$ cat config.mk
export PLATFORM = asap7
export DESIGN_NAME = parallel_mac
export DESIGN_NICKNAME = d
export VERILOG_FILES = /design/src/rtl/parallel_mac_pkg.sv /design/src/rtl/mac_lane_sum.sv /design/src/rtl/parallel_mac.sv
export SDC_FILE = /design/constraint.sdc
export NUM_CORES = 1
export LEC_CHECK = 0
export BUFFER_PORTS_ARGS = -buffer_cell BUFx2_ASAP7_75t_R
export CAP_MARGIN = 0
export CORE_MARGIN = 1
export CORE_UTILIZATION = 55
export CORNER = BC
export CTS_CLUSTER_DIAMETER = 8
export DETAILED_ROUTE_END_ITERATION = 16
export PLACE_DENSITY = 0.78
export SYNTH_ARGS = -nofsm -noshare
export SYNTH_HDL_FRONTEND = slang
export SYNTH_SLANG_ARGS = --single-unit
$ cat constraint.sdc
# times in ps, capacitances in fF
create_clock -name clk -period 902 [get_ports clk]
set_clock_uncertainty 15 [all_clocks]
set_input_delay 270.6 -clock clk [delete_from_list [all_inputs] [get_ports clk]]
set_output_delay 270.6 -clock clk [all_outputs]
set_load 2 [all_outputs]
$ cat src/rtl/parallel_mac_pkg.sv
// rtl/parallel_mac_pkg.sv - shared states, default sizes and beat-count helper for the dot-product engine
package parallel_mac_pkg;

  typedef enum logic [1:0] {
    ST_IDLE = 2'd0,
    ST_RUN  = 2'd1,
    ST_DONE = 2'd2
  } state_t;

  localparam int DEF_PARALLEL = 1;
  localparam int DEF_N_ELEM   = 25;
  localparam int DEF_DATA_W   = 8;
  localparam int DEF_ACC_W    = 16;

  function automatic int beat_count(input int n_elem, input int parallel);
    return (n_elem + parallel - 1) / parallel;
  endfunction

endpackage

$ cat src/rtl/mac_lane_sum.sv
// rtl/mac_lane_sum.sv - combinational sum of lane products for one beat, padding lanes masked
module mac_lane_sum #(
  parameter int PARALLEL = 1,
  parameter int N_ELEM   = 25,
  parameter int DATA_W   = 8,
  parameter int BEAT_W   = 5,
  parameter int SUM_W    = 2 * DATA_W + $clog2(PARALLEL)
) (
  input  logic [PARALLEL*DATA_W-1:0] din_a,
  input  logic [PARALLEL*DATA_W-1:0] din_b,
  input  logic [BEAT_W-1:0]          beat,
  output logic [SUM_W-1:0]           sum
);

  logic [SUM_W-1:0]    lane_total;
  logic [2*DATA_W-1:0] op_a;
  logic [2*DATA_W-1:0] op_b;
  logic [2*DATA_W-1:0] prod;
  int                  idx;

  always_comb begin
    lane_total = '0;
    op_a       = '0;
    op_b       = '0;
    prod       = '0;
    idx        = 0;
    for (int j = 0; j < PARALLEL; j++) begin
      idx  = int'(beat) * PARALLEL + j;
      op_a = {{DATA_W{1'b0}}, din_a[j*DATA_W +: DATA_W]};
      op_b = {{DATA_W{1'b0}}, din_b[j*DATA_W +: DATA_W]};
      prod = op_a * op_b;
      // Lanes past the last element carry source padding and must not contribute.
      if (idx < N_ELEM) begin
        lane_total = lane_total + SUM_W'(prod);
      end
    end
  end

  assign sum = lane_total;

endmodule

$ cat src/rtl/parallel_mac.sv
// rtl/parallel_mac.sv - fixed-length dot-product engine: FSM, beat counter and wrapping accumulator
module parallel_mac
  import parallel_mac_pkg::*;
#(
  parameter int PARALLEL = DEF_PARALLEL,
  parameter int N_ELEM   = DEF_N_ELEM,
  parameter int DATA_W   = DEF_DATA_W,
  parameter int ACC_W    = DEF_ACC_W
) (
  input  logic                       clk,
  input  logic                       rst_b,
  input  logic                       start,
  input  logic [PARALLEL*DATA_W-1:0] din_a,
  input  logic [PARALLEL*DATA_W-1:0] din_b,
  output logic [ACC_W-1:0]           dout,
  output logic                       done
);

  localparam int BEATS  = beat_count(N_ELEM, PARALLEL);
  localparam int BEAT_W = (BEATS > 1) ? $clog2(BEATS) : 1;
  localparam int SUM_W  = 2 * DATA_W + $clog2(PARALLEL);

  state_t            state_q, state_d;
  logic [BEAT_W-1:0] beat_q, beat_d;
  logic [ACC_W-1:0]  acc_q, acc_d;
  logic [SUM_W-1:0]  lane_sum;

  mac_lane_sum #(
    .PARALLEL (PARALLEL),
    .N_ELEM   (N_ELEM),
    .DATA_W   (DATA_W),
    .BEAT_W   (BEAT_W),
    .SUM_W    (SUM_W)
  ) u_lane_sum (
    .din_a (din_a),
    .din_b (din_b),
    .beat  (beat_q),
    .sum   (lane_sum)
  );

  // beat_q is zero whenever IDLE, so the first beat is consumed on the start edge.
  always_comb begin
    state_d = state_q;
    beat_d  = beat_q;
    acc_d   = acc_q;
    case (state_q)
      ST_IDLE: begin
        if (start) begin
          acc_d = ACC_W'(lane_sum);
          if (BEATS == 1) begin
            state_d = ST_DONE;
            beat_d  = '0;
          end else begin
            state_d = ST_RUN;
            beat_d  = BEAT_W'(1);
          end
        end
      end
      ST_RUN: begin
        acc_d = acc_q + ACC_W'(lane_sum);
        if (beat_q == BEAT_W'(BEATS - 1)) begin
          state_d = ST_DONE;
          beat_d  = '0;
        end else begin
          beat_d = beat_q + BEAT_W'(1);
        end
      end
      ST_DONE: begin
        if (!start) begin
          state_d = ST_IDLE;
        end
      end
      default: begin
        state_d = ST_IDLE;
        beat_d  = '0;
      end
    endcase
  end

  always_ff @(posedge clk) begin
    if (rst_b) begin
      state_q <= ST_IDLE;
      beat_q  <= '0;
      acc_q   <= '0;
    end else begin
      state_q <= state_d;
      beat_q  <= beat_d;
      acc_q   <= acc_d;
    end
  end

  assign dout = acc_q;
  assign done = (state_q == ST_DONE);

endmodule

# == After elaboration in Yosys (flattened, before gate mapping) ==
# Index checks and enable logic that the tools add are counted.
# word_totals
regBits,23
inputBits,19
output_inout_bits,17
# op_classes
addsub,2
multipliers,1
n_lt_le_gt_ge,1
eq_ne,6
muxes,10
bitwise_logic,1
reduce_logical,5
# ops
operator,n
$mux W16,2
$pmux W16 S2,1
$add A16 B16 Y16,1
$mul A8 B8 Y16,1
$pmux W5 S3,1
$mux W5,2
$mux W2,3
$ne A2 B2 Y1 const B,3
$pmux W2 S3,1
$add A5 B1 Y5 const B,1
$eq A5 B5 Y1 const B,1
$lt A5 B5 Y1 const B,1
$reduce_and A2 Y1,2
$reduce_and A3 Y1,1
$eq A2 B1 Y1 const B,1
$eq A2 B2 Y1 const B,1
$logic_not A2 Y1,1
$reduce_bool A2 Y1,1
$not A1 Y1,1

# == Longest topological paths before layout ==
# Gate-level depths: netlist of run 1.
# depth
ltp_word,4
depth_mapped,27

# == Modules after synthesis ==
# Synthesis of run 1 repeated with hierarchy kept, for this count alone.
# unflattened
hier_cells,569
area_unflattened_um2,65.450
# by_module_without_submodules
module,n_inst,cells_per_inst,area_each_um2,seq_area_each_um2
mac_lane_sum,1,295,32.820,0.000
parallel_mac,1,274,32.630,6.707

# == Least setup slack after synthesis of run 1 ==
# OpenSTA, ideal clock, no wires.
# synth_path
path_type,input to register
start,input port din_a[1]
end,"register acc_q[14], in the netlist dout[14]"
setup_ps,15.2
arrival_ps,878.7
required_time_ps,871.8
setup_slack_ps,-6.9
stages,24
n_path_buf,1
cell_sequence,BUFx2 -> AND2x2 -> AND3x1 -> FAx1 -> XOR2x2 -> FAx1 -> FAx1 -> FAx1 -> INVx1 -> FAx1 -> AO21x1 -> FAx1 -> FAx1 -> INVx1 -> OR4x1 -> OAI21x1 -> OR4x1 -> AO31x2 -> MAJx2 -> MAJx2 -> MAJx2 -> MAJx2 -> AOI211x1 -> OA31x2
# synth_via
elab_chain_cells,4
elab_cells_between_ends,5
cone_classes,1 x add/sub; 1 x mul; 3 x mux
# synth_rtl
item,line_no,text
from (decl),parallel_mac.sv:13,"input logic [PARALLEL*DATA_W-1:0] din_a,"
$mul A8 B8 Y16 (*),mac_lane_sum.sv:31,prod = op_a * op_b;
$mux W16 (*),mac_lane_sum.sv:33,if (idx < N_ELEM) begin
$add A16 B16 Y16 / $mux W16 (equally long branches),"parallel_mac.sv:60, parallel_mac.sv:48",
$pmux W16 S2 (*),parallel_mac.sv:46,case (state_q)
to (signal assigned),parallel_mac.sv:84,acc_q <= '0;
to (signal assigned),parallel_mac.sv:88,acc_q <= acc_d;
to (decl),parallel_mac.sv:25,"logic [ACC_W-1:0] acc_q, acc_d;"
# Every way passes the cells marked *; elsewhere a longest branch is shown, timed or not. The select of a mux whose other input is x is not followed.
# A chain may end at the register's enable or synchronous reset.

# == Final worst setup path of run 1 ==
# layout_path
start,input port din_b[3]
end,"register acc_q[14], in the netlist dout[14]"
# layout_via
elab_chain_cells,4
elab_cells_between_ends,5
cone_classes,1 x add/sub; 1 x mul; 3 x mux
# layout_rtl
item,line_no,text
from (decl),parallel_mac.sv:14,"input logic [PARALLEL*DATA_W-1:0] din_b,"
$mul A8 B8 Y16 (*),mac_lane_sum.sv:31,
$mux W16 (*),mac_lane_sum.sv:33,
$add A16 B16 Y16 / $mux W16 (equally long branches),"parallel_mac.sv:60, parallel_mac.sv:48",
$pmux W16 S2 (*),parallel_mac.sv:46,
# Marked as above.

==> results_dict.tcl, run 1 <==
set metrics [dict create \
    drt_iter0_drc 135 \
    antenna_left 0 \
    wl_m2_um 444 \
    reg2reg_setup_slack_ps 274 \
    drive_above_1_share_pct 41.1 \
    ys_async_sr_fraction_pct 0 \
    dp_slack_ps -7.33 \
    slew_headroom_pct 61.7 \
    worstPathCellList "BUFx2 > AND2x2 > FAx1 > XOR2x2 > FAx1 > INVx1 > FAx1 > INVx1 > FAx1 > AO21x1 > FAx1 > FAx1 > INVx1 > OR4x1 > OAI21x1 > OR4x1 > AO31x2 > MAJx2 > MAJx2 > MAJx2 > MAJx2 > AOI211x1 > OA31x2" \
    netlist_top_cells_count "INVx1, AND2x2, FAx1, NAND2x1, NOR2x1" \
    hold_violations 0 \
    clk_pin_slew_ps 20 \
    cts_setup_buffers 0 \
    reg2reg_to "dout[14]$_SDFFE_PP0P_" \
    cts_tree "built" \
    finalMaxSlewViolations 0 \
    die_h_um 12.9 \
    cp.arrival_ps 881 \
    yosysTopAreaCell "FAx1" \
    vdd_ir_drop_max_mv 4.61 \
    syn_nets 636 \
    yosys.area_share.simple_pct 30.9 \
    totalWireLength_mm 1.18 \
    num_vias 4750 \
    rr_worst_depth 25 \
    syn_inst 576 \
    die_x_um 12.9 \
    grt_overflow 0 \
    root_buffer "BUFx4" \
    leakage_nw 48.4 \
    max-cap-violations 0 \
    synth_fa_ha_area_share_pct 15.7 \
    max-clock-path-buffers 2 \
    fmaxAchievable_mhz 1160 \
    whs_path_depth 2 \
    io_buffers 35 \
    hold_buffers 0 \
    syn-cell-area_um2 65.8 \
    htreeDepth 1 \
    fillerInstances 634 \
    yosysSeqAreaShare_pct 10.2 \
    grt_max_degree 18 \
    wl_m4_um 78 \
    final_core_util_pct 58.7 \
    drtPass1Iterations 6 \
    gp_congestion 0.569 \
    timing.rr.start "beat_q[0]$_SDFFE_PP0P_" \
    synth_comb_area_leader "simple AND/OR/NAND/NOR gates" \
    post_cts_resized 0 \
    crit_slowest_cell "FAx1" \
    setup_slack_ps 39.6 \
    nNetsFinal 655 \
    crit_required_ps 920 \
    start_util_pct 55.9 \
    clk_latency_ps 41 \
    critPathMaxStageDelay_ps 72 \
    min_from "dout[3]$_SDFFE_PP0P_" \
    tightestPinTransition_ps 122 \
    grt_pass1_wl_mm 2.06 \
    grt_pass1_vias 4653 \
    synth_xor_area_share_pct 11.4 \
    place_area_um2 68.7 \
    p_per_area_nw_per_um2 9160 \
    setup.worst_path.class "input pin to flop" \
    yosys_warnings 1 \
    synth.ff_latch_count 23 \
    dp.cells 670 \
    synth_area_leaders "FAx1, AND2x2, DFFHQNx1, INVx1, XNOR2x2" \
    die-area_um2 167 \
    crit_fanout 8 \
    wl_per_cell_um 1.75 \
    drt-vias-per-instance 7.05 \
    numCtsBuffers 3 \
    synth_top_area_share_pct 12.7 \
    track_usage_pct 8.88 \
    rsz0062_at_grt "no" \
    route.detailed.drc 0 \
    io_pins 36 \
    post-route-min-period_ps 862 \
    min_to "dout[3]$_SDFFE_PP0P_" \
    worst_path_most_repeated_cell "FAx1" \
    routed.top_layer "M5" \
    tns_ps 0 \
    hold_slack_ps 34.0 \
    synth_top_flop_cell "DFFHQNx1" \
    stdcell_area_um2 69.1 \
    synth_compound_area_share_pct 21.5 \
    clock-sinks 23 \
    cp-start-kind "input pin" \
    synth.distinct_cells 43 \
    hold_path.class "flop to flop" \
    areaGrowthSynthToFinish_pct 5.03 \
    period_share_pct 95.6 \
    finalSetupViolCount 0 \
    core-area_um2 118 \
    outcome "finished clean" \
    finalNonFillerCells 674 \
    endpoint_kind "flop" \
    fin_total_pwr_mw 0.633 \
    syn_area_per_cell_um2 0.114 \
    insertedDiodeCount 0 \
    rows 40 \
    dr_wl_m3_um 634 \
    yosysMostFrequentCell "INVx1" \
    hpwl_um 992 \
]
==> power by group <==
part / switching, mW / leakage, nW / total [mW] / internal, mW
clock network: 0.0129 / 0.272 / 0.0224 / 0.00947
logic: 0.273 / 44.4 / 0.544 / 0.271
registers: 0.0133 / 3.73 / 0.0665 / 0.0532
total: 0.299 / 48.4 / 0.633 / 0.334
==> cell type report <==
| type | instances | area [um2] | area share, % |
|---|---|---|---|
| sequential | 23 | 6.71 | 9.70 |
| inverter | 89 | 3.89 | 5.63 |
| multi-input combinational | 433 | 52.4 | 75.8 |
| timing repair buffer | 45 | 3.43 | 4.96 |
| tap | 80 | 2.33 | 3.38 |
| clock buffer | 4 | 0.379 | 0.549 |
==> how the worst max path moves through the flow <==
stage	from	to	cells after the start
detailed placement	din_b[3]	dout[14]$_SDFFE_PP0P_	23
finish	din_b[3]	dout[14]$_SDFFE_PP0P_	23
CTS	din_b[3]	dout[14]$_SDFFE_PP0P_	23
global placement	din_b[3]	dout[14]$_SDFFE_PP0P_	23
global route	din_b[3]	dout[14]$_SDFFE_PP0P_	23
floorplan	din_a[1]	dout[14]$_SDFFE_PP0P_	24
==> sequential cells by signal, indices dropped and copies added, names as in the netlist <==
name	cells
dout	16
beat_q	5
state_q	2
==> cells by family (layout without fill, tap and decap cells) <==
kind of cell	after synthesis	in the layout
adder cells (fa/ha/maj)	56	56
buffers and inverters	120	138
flip-flops	23	23
XOR/XNOR	46	46
AND/OR/NAND/NOR	216	216
AO/OA/AOI/OAI	115	115
==> cells in the final DEF (no fill, tap or decap), types with 7 or more instances in the layout <==
cell type   n
AND3x1     22
MAJx2      15
NOR2x1     25
XNOR2x1     7
XOR2x2     15
OR3x1      17
OA21x2     21
BUFx2      36
INVx1      89
OAI21x1    12
FAx1       41
XNOR2x2    24
NAND2x1    26
AND4x1     12
DFFHQNx1   23
AO21x1     19
OA211x2    13
BUFx3      10
AOI21x1    15
OR4x1      10
AND2x2     81
OR2x2       9
AO221x1     9
==> critical path, delay by kind of cell <==
| family | cells | cell delay, ps |
|---|---|---|
| and+or+nand+nor | 3 | 65 |
| xor gates and xnor gates | 1 | 34 |
| AOI/OAI and AO/OA | 5 | 85 |
| buffers and inverters | 4 | 73 |
| adders and majority gates | 10 | 349 |
==> layer usage <==
| metal | global-route usage (%) | up-vias |
|---|---|---|
| M7 | 0 | - |
| M2 | 20.6 | 2654 |
| M5 | 1.11 | 0 |
| M6 | 0 | 0 |
| M4 | 1.15 | 26 |
| M3 | 19.9 | 226 |
| M1 | - | 1844 |
Note: power is estimated with default switching activity, not from simulation.
==> run 2, diff against run 1 <==
--- a/config.mk
+++ b/config.mk
@@ -5,6 +5,7 @@
 export SDC_FILE = /design/constraint.sdc
 export NUM_CORES = 1
 export LEC_CHECK = 0
+export ABC_AREA = 1
 export BUFFER_PORTS_ARGS = -buffer_cell BUFx2_ASAP7_75t_R
 export CAP_MARGIN = 0
 export CORE_MARGIN = 1
@@ -12,7 +13,7 @@
 export CORNER = BC
 export CTS_CLUSTER_DIAMETER = 8
 export DETAILED_ROUTE_END_ITERATION = 16
-export PLACE_DENSITY = 0.78
+export PLACE_DENSITY = 0.79
 export SYNTH_ARGS = -nofsm -noshare
 export SYNTH_HDL_FRONTEND = slang
 export SYNTH_SLANG_ARGS = --single-unit
==> run 2 against run 1 <==
- global-route usage is 0.96 points lower
- combinational power is 17% lower
- via count is 10% lower
- non-clock buffer count is 10 lower
- setup slack improved by 98 ps
- largest cell class unchanged
- critical path depth increased by 1
- first-iteration DRC count decreased by 41%
- die area down 5.1%
- critical path type unchanged
- power shrank 15%
- hold slack got worse by 1.7 ps
==> results_dict.tcl, run 2 <==
set metrics [dict create \
    drt-vias-per-instance 6.39 \
    areaGrowthSynthToFinish_pct 5.37 \
    fillerInstances 592 \
    syn-cell-area_um2 61.9 \
    die_x_um 12.6 \
    hpwl_um 888 \
    period_share_pct 84.7 \
    finalSetupViolCount 0 \
    syn_nets 633 \
    leakage_nw 44.5 \
    setup_slack_ps 138 \
    mostFrequentLayoutCells "INVx1, AND2x2, NAND2x1, NOR2x1, AOI21x1" \
    yosysMostFrequentCell "INVx1" \
    drive_above_1_share_pct 30.5 \
    tns_ps 0 \
    clk_latency_ps 37 \
    synth_xor_area_share_pct 10.7 \
    core-area_um2 108 \
    num_vias 4254 \
    gp_congestion 0.516 \
    hold_slack_ps 32.3 \
    totalWireLength_um 979 \
    rows 38 \
    drtPass1Iterations 3 \
    yosys.area_share.simple_pct 29.2 \
    synth_comb_area_leader "simple AND/OR/NAND/NOR gates" \
    synth.ff_latch_count 23 \
    outcome "finished clean" \
    route.detailed.drc 0 \
    synth_fa_ha_area_share_pct 13.7 \
    max-cap-violations 0 \
    root_buffer "BUFx2" \
    crit_fanout 8 \
    dp_slack_ps 95.3 \
    start_util_pct 57.3 \
    syn_inst 573 \
    max-clock-path-buffers 2 \
    track_usage_pct 7.92 \
    setup.worst_path.class "input pin to flop" \
    synth_top_area_share_pct 13.5 \
    final_common_cell "INVx1" \
    rsz0062_at_grt "no" \
    io_pins 36 \
    yosysTopAreaCell "FAx1" \
    endpoint_kind "flop" \
    grt_max_degree 17 \
    fmaxAchievable_mhz 1310 \
    hold_violations 0 \
    hold_path.class "flop to flop" \
    finalMaxSlewViolations 0 \
    ys_async_sr_fraction_pct 0 \
    synth.distinct_cells 30 \
    grt_overflow 0 \
    grt_pass1_wl_mm 1.78 \
    p_per_area_nw_per_um2 8210 \
    yosysSeqAreaShare_pct 10.8 \
    synth_top_flop_cell "DFFHQNx1" \
    cts_setup_buffers 0 \
    cts_tree "built" \
    insertedDiodeCount 0 \
    largest_reg_flops 16 \
    die-area_um2 159 \
    antenna_left 0 \
    tightestPinTransition_ps 91.8 \
    post-route-min-period_ps 764 \
    hold_buffers 0 \
    syn_area_per_cell_um2 0.108 \
    clk_pin_slew_ps 30 \
    htreeDepth 1 \
    die_h_um 12.6 \
    vdd_ir_drop_max_mv 5.23 \
    post_cts_resized 0 \
    grt_pass1_vias 4249 \
    cp.arrival_ps 775 \
    clock-sinks 23 \
    wl_per_cell_um 1.47 \
    nNetsFinal 651 \
    netlist_top_cells_count "INVx1, AND2x2, AOI21x1, NAND2x1, NOR2x1" \
    cp-start-kind "input pin" \
    drt_iter0_drc 80 \
    synth_area_leaders "FAx1, DFFHQNx1, AND2x2, AOI21x1, XOR2x2" \
    numCtsBuffers 3 \
    io_buffers 35 \
    slew_headroom_pct 71.3 \
    synth_compound_area_share_pct 24.4 \
    crit_required_ps 913 \
    yosys_warnings 1 \
]
run 2: cell types whose count changed after synthesis, moves of 20 or more:
cell     change
AOI21x1     +32
INVx1       +21
NAND2x1     +21
NOR2x1      +22
OAI21x1     +20
run 2: path summary, 6_finish.rpt:
check	startpoint	endpoint	slack [ps]	cells after the start
worst max-delay path	din_a[1]	dout[14]$_SDFFE_PP0P_	138	24
worst min-delay path	dout[15]$_SDFFE_PP0P_	dout[15]$_SDFFE_PP0P_	32	2
worst max register to register	beat_q[0]$_SDFFE_PP0P_	dout[14]$_SDFFE_PP0P_	390	26
worst min register to register	dout[15]$_SDFFE_PP0P_	dout[15]$_SDFFE_PP0P_	32	2
run 2: worst max-delay path, cell delays in order:
cell	delay, ps
BUFx2	19
AND2x2	19
XOR2x2	25
AO32x1	24
FAx1	31
INVx1	12
FAx1	28
INVx1	14
FAx1	67
INVx1	24
FAx1	43
AO21x1	23
FAx1	27
FAx1	23
INVx1	16
NAND3x1	15
AOI21x1	11
NAND2x1	11
AOI21x1	11
NAND2x1	9
AO21x1	17
AND2x2	16
OAI21x1	7
AOI21x1	9
run 2: cell type report:
| type | count | area, um2 | area share (%) |
|---|---|---|---|
| clock buffers | 4 | 0.452 | 0.693 |
| inverters | 113 | 4.99 | 7.65 |
| multi-input cells | 415 | 48.3 | 74.1 |
| flip-flops and latches | 23 | 6.71 | 10.3 |
| well taps | 76 | 2.22 | 3.40 |
| repair buffers | 35 | 2.55 | 3.91 |
run 2: routing by layer:
metal / wire, um / part of all wire (%) / GRT usage, %
M2: 381 / 39 / 17.9
M3: 523 / 53 / 17.8
M4: 60 / 6.1 / 1.11
M5: 13 / 1.3 / 1.20
M6: 0 / 0 / 0
M7: 0 / 0 / 0
run 2: where the power goes:
part	total, mW	switching (mW)	leakage [nW]	internal [mW]
Clock	0.0247	0.0126	0.359	0.0121
Sequential	0.0595	0.00675	3.73	0.0528
Combinational	0.451	0.245	40.4	0.206
run 2: cell families (layout without fill, tap and decap cells):
family                   Yosys count  count (layout)
AND/OR/NAND/NOR                  196             196
AO/OA/AOI/OAI                    136             136
buffers and inverters            135             152
adder cells (fa/ha/maj)           42              42
XOR/XNOR                          41              41
flip-flops                        23              23
run 2: stage by stage:
step | util, % | cell area, um2 | std cells | power, mW
after floorplan | - | 61.9 | 573 | 0.481
after global placement | 59.9 | 64.7 | 662 | 0.506
after detailed placement | 59.9 | 64.7 | 662 | 0.515
after CTS | 60.3 | 65.2 | 666 | 0.538
after global routing | 60.3 | 65.2 | 666 | 0.560
final | 60.3 | 65.2 | 666 | 0.535
==> run 3, diff against run 2 <==
==> constraint.sdc (replaced) <==
# times in ps, capacitances in fF
create_clock -name clk -period 700 [get_ports clk]
set_clock_uncertainty 15 [all_clocks]
set_input_delay 210 -clock clk [delete_from_list [all_inputs] [get_ports clk]]
set_output_delay 210 -clock clk [all_outputs]
set_load 2 [all_outputs]
==> run 3 against run 2 <==
- register-to-register slack worse by 200 ps
- die area stayed put
- largest cell class unchanged
- cell area increased by 7.1%
- sequential power is 30% higher
- first-iteration DRC count down 2.5%
- routed wire length grew 2.8%
- global-route usage increased by 0.25 points
- core utilization is 4.3 points higher
==> results_dict.tcl, run 3 (synthesis results as in run 2) <==
set metrics [dict create \
    whs_path_depth 2 \
    drt-vias-per-instance 6.20 \
    setup.worst_path.class "input pin to flop" \
    crit_required_ps 711 \
    areaGrowthSynthToFinish_pct 12.8 \
    min_from "dout[15]$_SDFFE_PP0P_" \
    leakage_nw 48.7 \
    finalSetupViolCount 0 \
    hold_violations 0 \
    critPathMaxStageDelay_ps 50 \
    dp_slack_ps -22.4 \
    multi_input_area_um2 48.5 \
    route.detailed.drc 0 \
    fmaxAchievable_mhz 1470 \
    io_buffers 35 \
    post-route-min-period_ps 680 \
    tns_ps 0 \
    largest_reg_flops 16 \
    cp-start-kind "input pin" \
    outcome "finished clean" \
    cts_setup_buffers 0 \
    clock-sinks 23 \
    clk_latency_ps 37 \
    tightestPinTransition_ps 96.1 \
    clk_pin_slew_ps 28 \
    num_vias 4439 \
    grt_pass1_vias 4392 \
    cp.arrival_ps 691 \
    hold_path.class "flop to flop" \
    finalMaxSlewViolations 0 \
    die_x_um 12.6 \
    setup_slack_ps 20.1 \
    root_buffer "BUFx2" \
    fillerInstances 588 \
    reg2reg_to "dout[14]$_SDFFE_PP0P_" \
    reg2reg_setup_slack_ps 193 \
    timing.rr.start "beat_q[0]$_SDFFE_PP0P_" \
    hpwl_um 917 \
    endpoint_kind "flop" \
    totalWireLength_mm 1.01 \
    die-area_um2 159 \
    vdd_ir_drop_max_mv 8.32 \
    crit_slowest_cell "FAx1" \
    max-clock-path-buffers 2 \
    rows 38 \
    rsz0062_at_grt "no" \
    worstPathCellList "BUFx2 > AND2x4 > XOR2x2 > AO32x1 > FAx1 > INVx1 > FAx1 > INVx1 > FAx1 > INVx1 > FAx1 > AO21x2 > FAx1 > BUFx3 > MAJx2 > AOI21x1 > OAI21x1 > AOI21x1 > OAI21x1 > NAND2x1 > AOI21x1 > XOR2x1 > AOI21x1 > AOI21x1" \
    p_per_area_nw_per_um2 10900 \
    regArea_um2 6.71 \
    drive_above_1_share_pct 36.3 \
    htreeDepth 1 \
    gp_congestion 0.518 \
    grt_pass1_wl_mm 1.84 \
    grt_max_degree 17 \
    hold_buffers 0 \
    final_core_util_pct 64.6 \
    wl_per_cell_um 1.41 \
    antenna_left 0 \
    hold_slack_ps 31.8 \
    max-cap-violations 0 \
    grt_overflow 0 \
    fin_total_pwr_mw 0.763 \
    drt_iter0_drc 78 \
    slew_headroom_pct 70.0 \
    die_h_um 12.6 \
    mostFrequentLayoutCells "INVx1, AND2x2, BUFx3" \
    final_common_cell "INVx1" \
    nNetsFinal 701 \
    drtPass1Iterations 4 \
    post_cts_resized 0 \
    crit_fanout 6 \
    min_to "dout[15]$_SDFFE_PP0P_" \
    cts_tree "built" \
    rr_worst_depth 26 \
    numCtsBuffers 3 \
    core-area_um2 108 \
    start_util_pct 57.3 \
    period_share_pct 97.1 \
    track_usage_pct 8.18 \
    insertedDiodeCount 0 \
    io_pins 36 \
]
[run 3: layout make-up]
type                       instances  area share [%]
clock buffer                       4           0.647
inverter                         113            7.14
multi-input combinational        415            69.4
sequential                        23            9.61
tap                               76            3.17
timing repair buffer              85            10.0
[run 3: worst max path at each step]
stage,startpoint,to
after CTS,din_a[1],dout[15]$_SDFFE_PP0P_
after floorplan,din_b[3],dout[12]$_SDFFE_PP0P_
after detailed placement,din_a[1],dout[15]$_SDFFE_PP0P_
after global placement,din_a[1],dout[12]$_SDFFE_PP0P_
after global routing,din_a[1],dout[15]$_SDFFE_PP0P_
final,din_a[1],dout[15]$_SDFFE_PP0P_
[run 3: report_power, final]
group / total [mW] / internal, mW / switching (mW)
logic: 0.655 / 0.325 / 0.329
registers: 0.0771 / 0.0680 / 0.00907
clock network: 0.0314 / 0.0155 / 0.0158
total: 0.763 / 0.409 / 0.354
[run 3: metrics by stage]
stage	instance area, um2	std cells
2_1_floorplan	62.4	573
3_3_place_gp	69.2	710
3_5_place_dp	69.2	710
4_1_cts	69.6	714
5_1_grt	69.8	716
6_report	69.8	716
[run 3: critical path, delay by kind of cell]
family | cells | cell delay [ps]
AO/OA/AOI/OAI | 9 | 127
XOR/XNOR | 2 | 42
adder cells (fa/ha/maj) | 6 | 203
buffers and inverters | 5 | 81
AND/OR/NAND/NOR | 2 | 26
[run 3: metal layers]
| layer | wire length (um) | vias to the layer above | part of all wire, % | track usage, % |
|---|---|---|---|---|
| M7 | 0 | - | 0 | 0 |
| M1 | - | 1815 | - | - |
| M6 | 0 | 0 | 0 | 0 |
| M2 | 378 | 2420 | 38 | 18.5 |
| M4 | 70 | 23 | 7.0 | 1.08 |
| M5 | 16 | 0 | 1.6 | 1.17 |
| M3 | 540 | 181 | 54 | 18.5 |
